==> src/rtl/sipo_buf_drain.sv <==
// Readout controller for the SIPO capture buffer: rewinds the buffer address,
// reads the requested words in order and streams them out on valid/ready.
module sipo_buf_drain #(
    parameter int WIDTH = 32,
    parameter int DEPTH = 64
) (
    input  logic             clk,
    input  logic             reset,
    input  logic             start,
    input  logic             abort,
    input  logic [6:0]       nwords,
    output logic             busy,
    output logic             done,
    output logic             buf_addrclr,
    output logic             buf_cnten,
    output logic             buf_ren,
    input  logic [WIDTH-1:0] buf_dout,
    output logic [WIDTH-1:0] m_data,
    output logic             m_valid,
    input  logic             m_ready,
    output logic [2:0]       dbg_state
);

    // Stream handshake: a word transfers on a rising edge where m_valid and
    // m_ready are both high; m_valid never waits on m_ready and m_data is held
    // stable while m_valid is high and m_ready is low.

    typedef enum logic [2:0] {
        ST_IDLE  = 3'd0,
        ST_CLR   = 3'd1,
        ST_READ  = 3'd2,
        ST_CAP   = 3'd3,
        ST_VALID = 3'd4,
        ST_DONE  = 3'd5
    } state_t;

    localparam logic [6:0] LP_DEPTH = 7'(DEPTH);

    state_t           r_state;
    state_t           w_next;
    logic [6:0]       r_remaining;
    logic [WIDTH-1:0] r_m_data;
    logic [6:0]       w_nwords_clamped;
    logic             w_start_ok;
    logic             w_handshake;

    assign w_nwords_clamped = (nwords > LP_DEPTH) ? LP_DEPTH : nwords;
    assign w_start_ok       = (r_state == ST_IDLE) && start && !abort;
    assign w_handshake      = (r_state == ST_VALID) && m_ready && !abort;

    always_ff @(posedge clk or negedge reset) begin
        if (!reset) begin
            r_state <= ST_IDLE;
        end else begin
            r_state <= w_next;
        end
    end

    always_comb begin
        w_next = r_state;
        if (abort && (r_state != ST_IDLE)) begin
            w_next = ST_IDLE;
        end else begin
            case (r_state)
                ST_IDLE: begin
                    if (w_start_ok) begin
                        w_next = (nwords == 7'd0) ? ST_DONE : ST_CLR;
                    end
                end
                ST_CLR:   w_next = ST_READ;
                ST_READ:  w_next = ST_CAP;
                ST_CAP:   w_next = ST_VALID;
                ST_VALID: begin
                    if (m_ready) begin
                        w_next = (r_remaining == 7'd1) ? ST_DONE : ST_READ;
                    end
                end
                ST_DONE:  w_next = ST_IDLE;
                default:  w_next = ST_IDLE;
            endcase
        end
    end

    always_comb begin
        busy        = (r_state != ST_IDLE);
        done        = (r_state == ST_DONE);
        buf_addrclr = (r_state == ST_CLR);
        buf_ren     = (r_state == ST_READ);
        buf_cnten   = (r_state == ST_CAP);
        m_valid     = (r_state == ST_VALID);
        m_data      = r_m_data;
        dbg_state   = r_state;
    end

    always_ff @(posedge clk or negedge reset) begin
        if (!reset) begin
            r_remaining <= 7'd0;
        end else if (w_start_ok && (nwords != 7'd0)) begin
            r_remaining <= w_nwords_clamped;
        end else if (w_handshake) begin
            r_remaining <= r_remaining - 7'd1;
        end
    end

    // Buffer read data is valid during CAP, one cycle after the READ strobe.
    always_ff @(posedge clk or negedge reset) begin
        if (!reset) begin
            r_m_data <= '0;
        end else if ((r_state == ST_CAP) && !abort) begin
            r_m_data <= buf_dout;
        end
    end

endmodule
==> config.mk <==
export PLATFORM = ihp-sg13g2
export DESIGN_NAME = sipo_buf_drain
export DESIGN_NICKNAME = d
export VERILOG_FILES = /design/src/rtl/sipo_buf_drain.sv
export SDC_FILE = /design/constraint.sdc
export NUM_CORES = 1
export LEC_CHECK = 0
export ABC_AREA = 1
export ABC_CLOCK_PERIOD_IN_PS = 2000
export BUFFER_PORTS_ARGS = -buffer_cell sg13g2_buf_2
export CAP_MARGIN = 20
export CORE_MARGIN = 25
export CORE_UTILIZATION = 45
export DETAILED_ROUTE_END_ITERATION = 8
export GPL_ROUTABILITY_DRIVEN = 0
export PLACE_DENSITY = 0.83
export SKIP_LAST_GASP = 1
export SLEW_MARGIN = 10
export SYNTH_ARGS = -nofsm -noshare
export SYNTH_HDL_FRONTEND = slang
export SYNTH_SLANG_ARGS = --single-unit
export TNS_END_PERCENT = 20
==> constraint.sdc <==
create_clock -name clk -period 2 [get_ports clk]
set_input_delay 0.6 -clock clk [delete_from_list [all_inputs] [get_ports clk]]
set_output_delay 0.6 -clock clk [all_outputs]
set_load 0.005 [all_outputs]
==> results of run 1 <==
-- critical path, cell delays in order, from the launching register on --
cell      delay [ns]
dfrbpq_1        0.26
inv_1           0.08
nor2_1          0.06
nand2_1         0.08
inv_1           0.07
buf_2           0.08
-- cell usage in the layout (no fill, tap or decap), types with 4 or more instances in the layout --
cell,count
a21oi_1,4
buf_1,11
buf_2,85
buf_4,9
dfrbpq_1,42
inv_1,19
mux2_1,32
nand2_1,32
nand3_1,7
nor2_1,18
nor2_2,4
nor2b_1,4
nor3_1,8
o21ai_1,8
-- where the power goes --
group	total, mW	switching, mW	internal [mW]
clock	0.362	0.188	0.174
combinational	0.855	0.385	0.470
sequential	1.80	0.148	1.65
-- final cells by class --
| cell class | instances | area (um2) |
|---|---|---|
| inverter | 17 | 107.1 |
| multi-input combinational | 125 | 1383 |
| sequential | 42 | 2058 |
| clock inverter | 6 | 32.66 |
| clock buffer | 9 | 130.6 |
| timing repair buffer | 96 | 851.0 |
| fill | 408 | 3159 |
-- cells by family (layout without fill, tap and decap cells) --
| family | Yosys count | count (layout) |
|---|---|---|
| compound gates | 12 | 12 |
| xor+xnor | 3 | 3 |
| buf+inv | 20 | 128 |
| flops | 42 | 42 |
| mux | 32 | 32 |
| simple gates | 78 | 78 |
-- state kept, by name, indices dropped and copies added, names as in the netlist --
name / cells
dbg_state: 3
m_data: 32
r_remaining: 7
-- metal layers --
metal	track usage	up-vias	wire, um
Metal3	0.08650	21	3412
Metal2	0.1470	720	4362
Metal1	-	860	-
Metal4	0	0	178
Metal5	0	-	0
-- path summary, 6_finish.rpt --
| path | slack, ns | depth (start not counted) | startpoint | endpoint |
|---|---|---|---|---|
| min reg2reg | 0.31 | 2 | r_remaining[5] | r_remaining[5] |
| max reg2reg | 0.76 | 7 | dbg_state[0] | m_data[18] |
| max | 0.56 | 5 | dbg_state[0] | buf_cnten |
| min | 0.31 | 2 | r_remaining[5] | r_remaining[5] |
| max in group asynchronous | 0.92 | 3 | reset | m_data[18] |
| min in group asynchronous | 0.59 | 1 | reset | m_data[13] |
==> summary.md, run 1 <==
| Metric | Value |
|---|---|
| Syn_area_per_cell | `19.20 um2` |
| Clock latency on the worst-skew pair | `0.21 ns` |
| Critical path arrival | `0.84 ns` |
| Core ar. | `7720 um2` |
| Post-synthesis compound-gate area fraction | `0.03032` |
| Total track usage | `0.05666` |
| Final Cycle Share | `0.7218` |
| Die height | `139.3 um` |
| Vias in the first global route | `1780` |
| Post-layout power | `3.018 mW` |
| Status | `finished, final reports clean` |
| Top FF cell, synth | `dfrbpq_1` |
| Final hold slack | `0.3061 ns` |
| Hold buffers post-CTS | `0` |
| Relative slew slack | `0.9031` |
| WP data required | `1.40 ns` |
| Ports | `85` |
| CP Capture Type | `output pin` |
| Row cnt | `23` |
| Worst setup margin | `0.5564 ns` |
| Ant diodes | `0` |
| Worst min path class | `register to register` |
| Tapcells | `0` |
| DRT Pass-1 Iters | `4` |
| Clock transition at path regs | `0.04 ns` |
| Grt ovf | `0` |
| Highest net fanout along the worst path | `6` |
| IR drop worst, VDD | `3.975 mV` |
| Routed WL per cell | `26.96 um` |
| Simple-gate portion of the synthesized area | `0.1809` |
| Area growth from synthesis to layout | `27.03%` |
| Max-fanout violation count | `0` |
| Largest net degree at the start of global routing | `9` |
| Root Buffer | `buf_4` |
| CTS tree | `built` |
| Vias per cell | `5.427` |
| Max Freq | `0.6927 GHz` |
| Die ar. | `19410 um2` |
| RSZ-0062 raised after global routing | `false` |
| Mux contribution to synthesized area | `0.1617` |
| Count leader, synth | `dfrbpq_1` |
| CTS Buf Count | `9` |
| P_leak | `226.6 nW` |
| Final Core Density | `0.5908` |
| Xor/xnor cell area share of the yosys netlist | `0.01213` |
| Fin Clk Skew | `0.001866 ns` |
| Clk sink count | `42` |
| Dpl ws | `0.5064 ns` |
| CTS HTree Levels | `3` |
| Max-cap viol count | `0` |
| Worst Max-Slew Pin Slew | `0.2430 ns` |
| CP Launch Type | `register` |
| Post-synthesis sequential area ratio | `0.5730` |
| CTS Buffer Depth | `2` |
| Post-synth top area share | `0.5730` |
| Hold Fails Final Rpt | `0` |
| Synth cell types | `20` |
| Setup violations, final | `0` |
| P per Cell Area | `661.6 nW/um2` |
| Design area | `4561 um2` |
| Cell type contributing the most total cell area after synthesis | `dfrbpq_1` |
| DRT Wirelength | `7953 um` |
| Crit Path Class | `register to output pin` |
| IO buf count | `84` |
| Setup TNS Final | `0 ns` |
| Placed Cells | `280` |
| First-pass GRT wire length | `12160 um` |
| Post-CTS Setup Inserts | `0` |
| Final std cells w/o fill | `295` |
| Final nets | `335` |
| Initial antenna violation count | `0` |
| DRC viols | `0` |
| Initial Utilization | `0.4651` |
| 1st-iter DRT viols | `98` |
| YS warnings | `1` |
| Min Tclk post-route | `1.444 ns` |
| Routed via count | `1601` |
| Mapped Cells | `187` |
| Post-DP HPWL | `6655 um` |
| Placed inst area | `4398 um2` |
| Largest cells by area after synthesis | `dfrbpq_1, mux2_1, nand2_1, nor2_1, nor3_1` |
| Largest family of logic cells by synthesized area | `simple AND/OR/NAND/NOR gates` |
| Post-Syn Area | `3591 um2` |
| Resized cells post-CTS | `0` |
| FF+latch count, synth | `42` |
| DRT antenna net count | `0` |
| Synth Net Count | `231` |
| Max-slew violation count | `0` |
| Most frequent cells after synthesis | `dfrbpq_1, mux2_1, nand2_1` |
| Die width | `139.3 um` |
| Share of cells above drive strength 1 | `0.3593` |
No activity file was read; power rests on OpenSTA's default activity.
==> inputs of run 2 (changes only) <==
--- a/config.mk
+++ b/config.mk
@@ -5,15 +5,15 @@
 export SDC_FILE = /design/constraint.sdc
 export NUM_CORES = 1
 export LEC_CHECK = 0
-export ABC_AREA = 1
-export ABC_CLOCK_PERIOD_IN_PS = 2000
+export ABC_AREA = 0
+export ABC_CLOCK_PERIOD_IN_PS = 1300
 export BUFFER_PORTS_ARGS = -buffer_cell sg13g2_buf_2
 export CAP_MARGIN = 20
 export CORE_MARGIN = 25
-export CORE_UTILIZATION = 45
+export CORE_UTILIZATION = 44
 export DETAILED_ROUTE_END_ITERATION = 8
 export GPL_ROUTABILITY_DRIVEN = 0
-export PLACE_DENSITY = 0.83
+export PLACE_DENSITY = 0.85
 export SKIP_LAST_GASP = 1
 export SLEW_MARGIN = 10
 export SYNTH_ARGS = -nofsm -noshare
==> constraint.sdc (replaced) <==
create_clock -name clk -period 1.3 [get_ports clk]
set_input_delay 0.39 -clock clk [delete_from_list [all_inputs] [get_ports clk]]
set_output_delay 0.39 -clock clk [all_outputs]
set_load 0.005 [all_outputs]
==> run 2 against run 1 <==
  * Setup slack lost 0.50 ns
  * Worst hold slack better by 0.012 ns
  * Wire length fell by 1.2%
  * Sequential share of layout area is 0.98 points higher
  * Critical path type unchanged
  * Highest routed layer unchanged
==> summary.md, run 2 <==
| Metric | Value |
|---|---|
| CTS tree | `built` |
| Ports | `85 (unchanged)` |
| Max-fanout violation count | `0 (unchanged)` |
| Top FF cell, synth | `dfrbpq_1` |
| Final hold slack | `0.3177 ns (+0.01160 ns)` |
| Core ar. | `7679 um2 (-0.54%)` |
| Clock latency on the worst-skew pair | `0.22 ns (about the same)` |
| CP max stage cell | `dfrbpq_1` |
| Grt ovf | `0 (unchanged)` |
| CTS Buf Count | `9 (unchanged)` |
| Worst min path class | `register to register` |
| Clk sink count | `42 (unchanged)` |
| Clock transition at path regs | `0.04 ns (about the same)` |
| Vias in the first global route | `1633 (-8.3%)` |
| Area growth from synthesis to layout | `27.92%` |
| WL Metal3 | `3968 um (+16%)` |
| Share of cells above drive strength 1 | `0.4183 (+0.05893)` |
| Reg2reg end | `r_remaining[4]` |
| Status | `finished, final reports clean` |
| Design area | `4473 um2 (-1.9%)` |
| Critical path arrival | `0.85 ns (about the same)` |
| Setup violations, final | `0 (unchanged)` |
| Critical Path Max Stage Delay | `0.22 ns (-0.04 ns)` |
| Min Tclk post-route | `1.241 ns` |
| Initial antenna violation count | `0 (unchanged)` |
| Root Buffer | `buf_4` |
| Reg2reg start | `dbg_state[0]` |
| CTS Buffer Depth | `2 (unchanged)` |
| Largest family of logic cells by synthesized area | `multiplexers` |
| Internal reg-to-reg setup slack | `0.21 ns (-0.55 ns)` |
| Fin Clk Skew | `0.002897 ns (+0.001031 ns)` |
| Final nets | `303 (-9.6%)` |
| Critical path endpoint | `buf_ren` |
| FF+latch count, synth | `42 (unchanged)` |
| Post-DP HPWL | `6595 um (-0.89%)` |
| DRT antenna net count | `0 (unchanged)` |
| DRT Pass-1 Iters | `4 (unchanged)` |
| Top cell by count, worst path | `buf_2` |
| RSZ-0062 raised after global routing | `true` |
| Simple-gate portion of the synthesized area | `0.1292 (-0.05167)` |
| Metal4 WL post-DR | `46 um (-74%)` |
| Most common cell after layout, fill and taps aside | `buf_2` |
| Final Core Density | `0.5825 (-0.008367)` |
| CP Capture Type | `output pin` |
| Mapped Cells | `153 (-18%)` |
| Critical Path, Cell by Cell | `buf_2, nor3_1, buf_2` |
| Hold buffers post-CTS | `0 (unchanged)` |
| Relative slew slack | `0.9087 (+0.005633)` |
| Commonest cells after routing, fill and taps aside | `buf_2, dfrbpq_1, mux2_1` |
| Metal2 Wirelength | `3846 um (-12%)` |
| Multi-input gate area in the final layout | `1308 um2 (-5.4%)` |
| Most frequent cells after synthesis | `dfrbpq_1, mux2_1, nor2_1, o21ai_1, inv_1` |
| First-pass GRT wire length | `11660 um (-4.1%)` |
| Xor/xnor cell area share of the yosys netlist | `0.008304 (-0.003824)` |
| Synth cell types | `28 (+40%)` |
| Placed inst area | `4300 um2 (-2.2%)` |
| Die ar. | `19360 um2 (-0.27%)` |
| Mux contribution to synthesized area | `0.1671 (+0.005412)` |
| Crit Path Class | `register to output pin` |
| Post-synthesis sequential area ratio | `0.5885 (+0.01550)` |
| Post-synthesis compound-gate area fraction | `0.06896 (+0.03864)` |
| Tapcells | `0 (unchanged)` |
| Final Cycle Share | `0.9546` |
| Number of fillers in the final layout | `400 (-2.0%)` |
| Max-slew violation count | `0 (unchanged)` |
| Routed WL per cell | `29.89 um (+11%)` |
| Cell type contributing the most total cell area after synthesis | `dfrbpq_1` |
| Hold Fails Final Rpt | `0 (unchanged)` |
| Max Freq | `0.8058 GHz` |
| P_leak | `230.1 nW (+1.6%)` |
| Worst Max-Slew Pin Slew | `0.2289 ns (-0.01412 ns)` |
| Post-synth top area share | `0.5885 (+0.01550)` |
| DRT Wirelength | `7860 um (-1.2%)` |
| Max reg flops | `32 (unchanged)` |
| Routed via count | `1531 (-4.4%)` |
| Post-Syn Area | `3496 um2 (-2.6%)` |
| Syn_area_per_cell | `22.85 um2 (+19%)` |
| Total track usage | `0.05452 (-0.002136)` |
| Synth Net Count | `197 (-15%)` |
| DRC viols | `0 (unchanged)` |
| Initial Utilization | `0.4553 (-0.009760)` |
| CTS HTree Levels | `3 (unchanged)` |
| Largest net degree at the start of global routing | `9 (unchanged)` |
| Reg area | `2061 um2 (+0.18%)` |
| P per Cell Area | `834.2 nW/um2 (+26%)` |
| Max-cap viol count | `0 (unchanged)` |
| YS warnings | `1 (unchanged)` |
| Highest net fanout along the worst path | `6 (unchanged)` |
| Row cnt | `23 (unchanged)` |
| Die height | `139.1 um (-0.13%)` |
| Ant diodes | `0 (unchanged)` |
| IR drop worst, VDD | `3.936 mV (-0.98%)` |
| IO buf count | `84 (unchanged)` |
| Largest cells by area after synthesis | `dfrbpq_1, mux2_1, buf_8, o21ai_1, nor2_1` |
| Die width | `139.1 um (-0.13%)` |
| WP data required | `0.91 ns (-0.49 ns)` |
| 1st-iter DRT viols | `58 (-41%)` |
| Count leader, synth | `dfrbpq_1` |
| Worst R2R Path Depth | `5 (-2)` |
| CP Launch Type | `register` |
| Crit path from | `dbg_state[2]` |
| Vias per cell | `5.821 (+7.3%)` |
-- run 2: changes by cell type in the layout (fill, tap and decap cells not counted), sizes merged, moves of 4 or more --
cell,change
nand3,-5
a221oi,+4
a22oi,+6
inv,-10
nor4,+4
nand2b,+6
nor2,-12
nand2,-32
-- run 2: critical path, delay by kind of cell, from the launching register on --
family,cells,cell delay [ns]
buf+inv,2,0.25
flops,1,0.22
simple gates,1,0.16
-- run 2: per-stage QoR --
stage               total power, mW  setup slack (ns)  std cells    TNS, ns
floorplan                     2.748            0.2400        153          0
global placement              3.180            0.1106        248          0
detailed placement            3.208           0.07954        248          0
CTS                           3.773           0.01821        263          0
global route                  3.914         -0.002629        263  -0.003205
finish                        3.731           0.05899        263          0
-- run 2: worst min-delay path by stage --
stage | from | end | cells after the start
floorplan | r_remaining[4] | r_remaining[4] | 2
global placement | r_remaining[4] | r_remaining[4] | 2
detailed placement | r_remaining[4] | r_remaining[4] | 2
CTS | r_remaining[4] | r_remaining[4] | 2
global route | nwords[5] | r_remaining[5] | 3
finish | r_remaining[4] | r_remaining[4] | 2
-- run 2: layout make-up --
cell class,count,share of cell area
clock buffer,9,0.02921
inverter,7,0.008925
multi-input combinational,100,0.2925
clock inverter,6,0.007302
sequential,42,0.4609
timing repair buffer,99,0.2012
-- run 2: metal layers --
layer   vias to the layer above  part of all wire  global-route usage
Metal1                      808                 -                   -
Metal5                        -                 0                   0
Metal2                      705              0.49              0.1235
Metal4                        0            0.0059                   0
Metal3                       18              0.50             0.09718
-- run 2: report_power, final --
part           internal, mW  switching (mW)  total [mW]
Sequential             2.30           0.146        2.45
Combinational         0.442           0.290       0.731
Clock                 0.268           0.285       0.553
-- run 2: what timing repair did --
action	4_1_cts	5_1_grt
setup endpoints to repair	0	3
resized for setup	0	5
setup buffers	0	0
-- run 2: kinds of logic after synthesis --
group / Yosys count
flops: 42
mux: 32
simple gates: 43
compound gates: 23
xor+xnor: 2
buf+inv: 11
==> inputs of run 3 (changes only) <==
--- a/config.mk
+++ b/config.mk
@@ -6,14 +6,14 @@
 export NUM_CORES = 1
 export LEC_CHECK = 0
 export ABC_AREA = 0
-export ABC_CLOCK_PERIOD_IN_PS = 1300
+export ABC_CLOCK_PERIOD_IN_PS = 1600
 export BUFFER_PORTS_ARGS = -buffer_cell sg13g2_buf_2
 export CAP_MARGIN = 20
 export CORE_MARGIN = 25
-export CORE_UTILIZATION = 44
+export CORE_UTILIZATION = 45
 export DETAILED_ROUTE_END_ITERATION = 8
 export GPL_ROUTABILITY_DRIVEN = 0
-export PLACE_DENSITY = 0.85
+export PLACE_DENSITY = 0.83
 export SKIP_LAST_GASP = 1
 export SLEW_MARGIN = 10
 export SYNTH_ARGS = -nofsm -noshare
==> constraint.sdc (replaced) <==
create_clock -name clk -period 1.6 [get_ports clk]
set_input_delay 0.48 -clock clk [delete_from_list [all_inputs] [get_ports clk]]
set_output_delay 0.48 -clock clk [all_outputs]
set_load 0.005 [all_outputs]
==> run 3 against run 2 <==
  * Worst hold slack got worse by 0.0011 ns
  * Clock skew is 0.00086 ns higher
  * Cell count up 0.76%
  * Flip-flop and latch count stayed put
  * Global-route usage rose by 0.14 points
  * Combinational power shrank 20%
  * Design area rose by 0.12%
  * Critical endpoint is now m_valid
  * Largest power group unchanged
==> summary.md, run 3 (same netlist as run 2, synthesis figures left out) <==
| Metric | Value |
|---|---|
| Commonest cells after routing, fill and taps aside | `buf_2, dfrbpq_1, mux2_1` |
| Status | `finished, final reports clean` |
| Reg2reg end | `r_remaining[6]` |
| NetSw | `0.5887 mW (-18%)` |
| Worst min path class | `register to register` |
| Grt ovf | `0 (unchanged)` |
| Routed via count | `1554 (+1.5%)` |
| Resized cells post-CTS | `0 (unchanged)` |
| Worst Max-Slew Pin Slew | `0.2551 ns (+0.02622 ns)` |
| Critical path arrival | `0.89 ns (+0.04 ns)` |
| CP max stage cell | `dfrbpq_1` |
| Die width | `138.1 um (-0.72%)` |
| 1st-iter DRT viols | `98 (+69%)` |
| Vias per cell | `5.864 (+0.74%)` |
| Clock transition at path regs | `0.05 ns (about the same)` |
| Largest net degree at the start of global routing | `9 (unchanged)` |
| Reg area | `2058 um2 (-0.18%)` |
| Reg2reg start | `dbg_state[0]` |
| Min Tclk post-route | `1.365 ns` |
| P per Cell Area | `677.5 nW/um2 (-19%)` |
| Max-cap viol count | `0 (unchanged)` |
| CP Capture Type | `output pin` |
| Area growth from synthesis to layout | `28.07%` |
| Most common cell after layout, fill and taps aside | `buf_2` |
| P_leak | `204.2 nW (-11%)` |
| Crit Path Class | `register to output pin` |
| Hold endpoint | `r_remaining[4]` |
| First-pass GRT wire length | `11630 um (-0.31%)` |
| Post-DP HPWL | `6515 um (-1.2%)` |
| CTS HTree Levels | `3 (unchanged)` |
| Core ar. | `7265 um2 (-5.4%)` |
| Final nets | `305 (+0.66%)` |
| Hold path depth | `2 (unchanged)` |
| Routed WL per cell | `29.74 um (-0.50%)` |
| IR drop worst, VDD | `4.214 mV (+7.1%)` |
| Root Buffer | `buf_4` |
| Post-layout power | `3.034 mW (-19%)` |
| WP data required | `1.12 ns (+0.21 ns)` |
| Final Cycle Share | `0.8532` |
| Internal reg-to-reg setup slack | `0.42 ns (+0.21 ns)` |
| CP delay by family, top | `simple AND/OR/NAND/NOR gates` |
| Critical Path, Cell by Cell | `or2_1, nor2_1, buf_2` |
| Clk sink count | `42 (unchanged)` |
| Row cnt | `22 (-4.3%)` |
| Internal Pwr Total | `2.445 mW (-19%)` |
| DRC viols | `0 (unchanged)` |
| Setup violations, final | `0 (unchanged)` |
| Vias in the first global route | `1697 (+3.9%)` |
| Initial antenna violation count | `0 (unchanged)` |
| Clock network power share | `0.149 (about the same)` |
| Worst R2R Path Depth | `5 (unchanged)` |
| DRT Wirelength | `7880 um (+0.25%)` |
| Max Freq | `0.7325 GHz` |
| Clock latency on the worst-skew pair | `0.23 ns (about the same)` |
| DRT Pass-1 Iters | `5 (+1)` |
| Relative slew slack | `0.8982 (-0.01046)` |
| Total track usage | `0.05592 (+0.001394)` |
| Sw frac | `0.1941 (+0.0009508)` |
| Number of fillers in the final layout | `361 (-9.8%)` |
| Worst hold start | `r_remaining[4]` |
| CTS Buffer Depth | `2 (unchanged)` |
| Share of cells above drive strength 1 | `0.3962 (-0.02202)` |
| Max reg flops | `32 (unchanged)` |
| IO buf count | `84 (unchanged)` |
| Die height | `138.1 um (-0.72%)` |
| Comb power frac | `0.193 (-0.003)` |
| Critical Path Max Stage Delay | `0.25 ns (+0.03 ns)` |
| Buf/Inv on CP | `1 (-1)` |
| Register share of total power | `0.657 (about the same)` |
| Ports | `85 (unchanged)` |
| Hold Fails Final Rpt | `0 (unchanged)` |
| Max-fanout violation count | `0 (unchanged)` |
| CTS tree | `built` |
| Multi-input gate area in the final layout | `1306 um2 (-0.14%)` |
| Hold buffers post-CTS | `0 (unchanged)` |
| Die ar. | `19080 um2 (-1.4%)` |
| Initial Utilization | `0.4813 (+0.02593)` |
| Ant diodes | `0 (unchanged)` |
| RSZ-0062 raised after global routing | `false` |
| CTS Buf Count | `9 (unchanged)` |
| Post-CTS Setup Inserts | `0 (unchanged)` |
| DRT antenna net count | `0 (unchanged)` |
| Highest net fanout along the worst path | `8 (+2)` |
| Tapcells | `0 (unchanged)` |
| Setup TNS Final | `0 ns (unchanged)` |
| CP Launch Type | `register` |
| Fin Clk Skew | `0.003756 ns (+0.0008589 ns)` |
| Max-slew violation count | `0 (unchanged)` |
run 3: layout make-up:
| cell class | count | area share |
|---|---|---|
| clock buffer | 9 | 0.02917 |
| timing repair buffer | 101 | 0.2038 |
| clock inverter | 6 | 0.007293 |
| sequential | 42 | 0.4595 |
| multi-input combinational | 100 | 0.2917 |
| inverter | 7 | 0.008509 |
run 3: worst max-delay path by stage:
| stage | from | to | cells past startpoint |
|---|---|---|---|
| after floorplan | nwords[3] | r_remaining[1] | 4 |
| after global placement | abort | r_remaining[6] | 6 |
| after detailed placement | abort | r_remaining[6] | 6 |
| after CTS | dbg_state[2] | m_valid | 4 |
| after global routing | dbg_state[2] | m_valid | 4 |
| final | dbg_state[0] | m_valid | 3 |
run 3: layer usage:
metal	track usage	vias to the layer above	share of wire	wire, um
Metal1	-	811	-	-
Metal5	0	-	0	0
Metal2	0.1196	719	0.45	3582
Metal4	0	0	0.015	116
Metal3	0.1050	24	0.53	4181
run 3: worst min-delay path, cell delays in order (launching register included):
cell and delay (ns):
dfrbpq_1 0.19, o21ai_1 0.04, a22oi_1 0.05
run 3: through the flow:
step	area [um2]	cells	utilization	worst slack (ns)	hold WS (ns)
finish	4478	265	0.6164	0.2348	0.3166
global route	4478	265	0.6164	0.1534	0.3265
CTS	4478	265	0.6164	0.2252	0.3125
detailed placement	4315	250	0.5939	0.2384	0.2990
global placement	4315	250	0.5939	0.2859	0.2954
floorplan	3496	153	-	0.4500	0.2780
run 3: power groups by stage:
| stage | clock network [mW] | registers [mW] | logic (mW) |
|---|---|---|---|
| final | 0.453 | 1.99 | 0.587 |
| after global placement | 0 | 2.01 | 0.582 |
| after detailed placement | 0 | 2.01 | 0.594 |
| after global routing | 0.510 | 2.02 | 0.648 |
| after floorplan | 0 | 1.99 | 0.240 |
| after CTS | 0.467 | 2.00 | 0.599 |
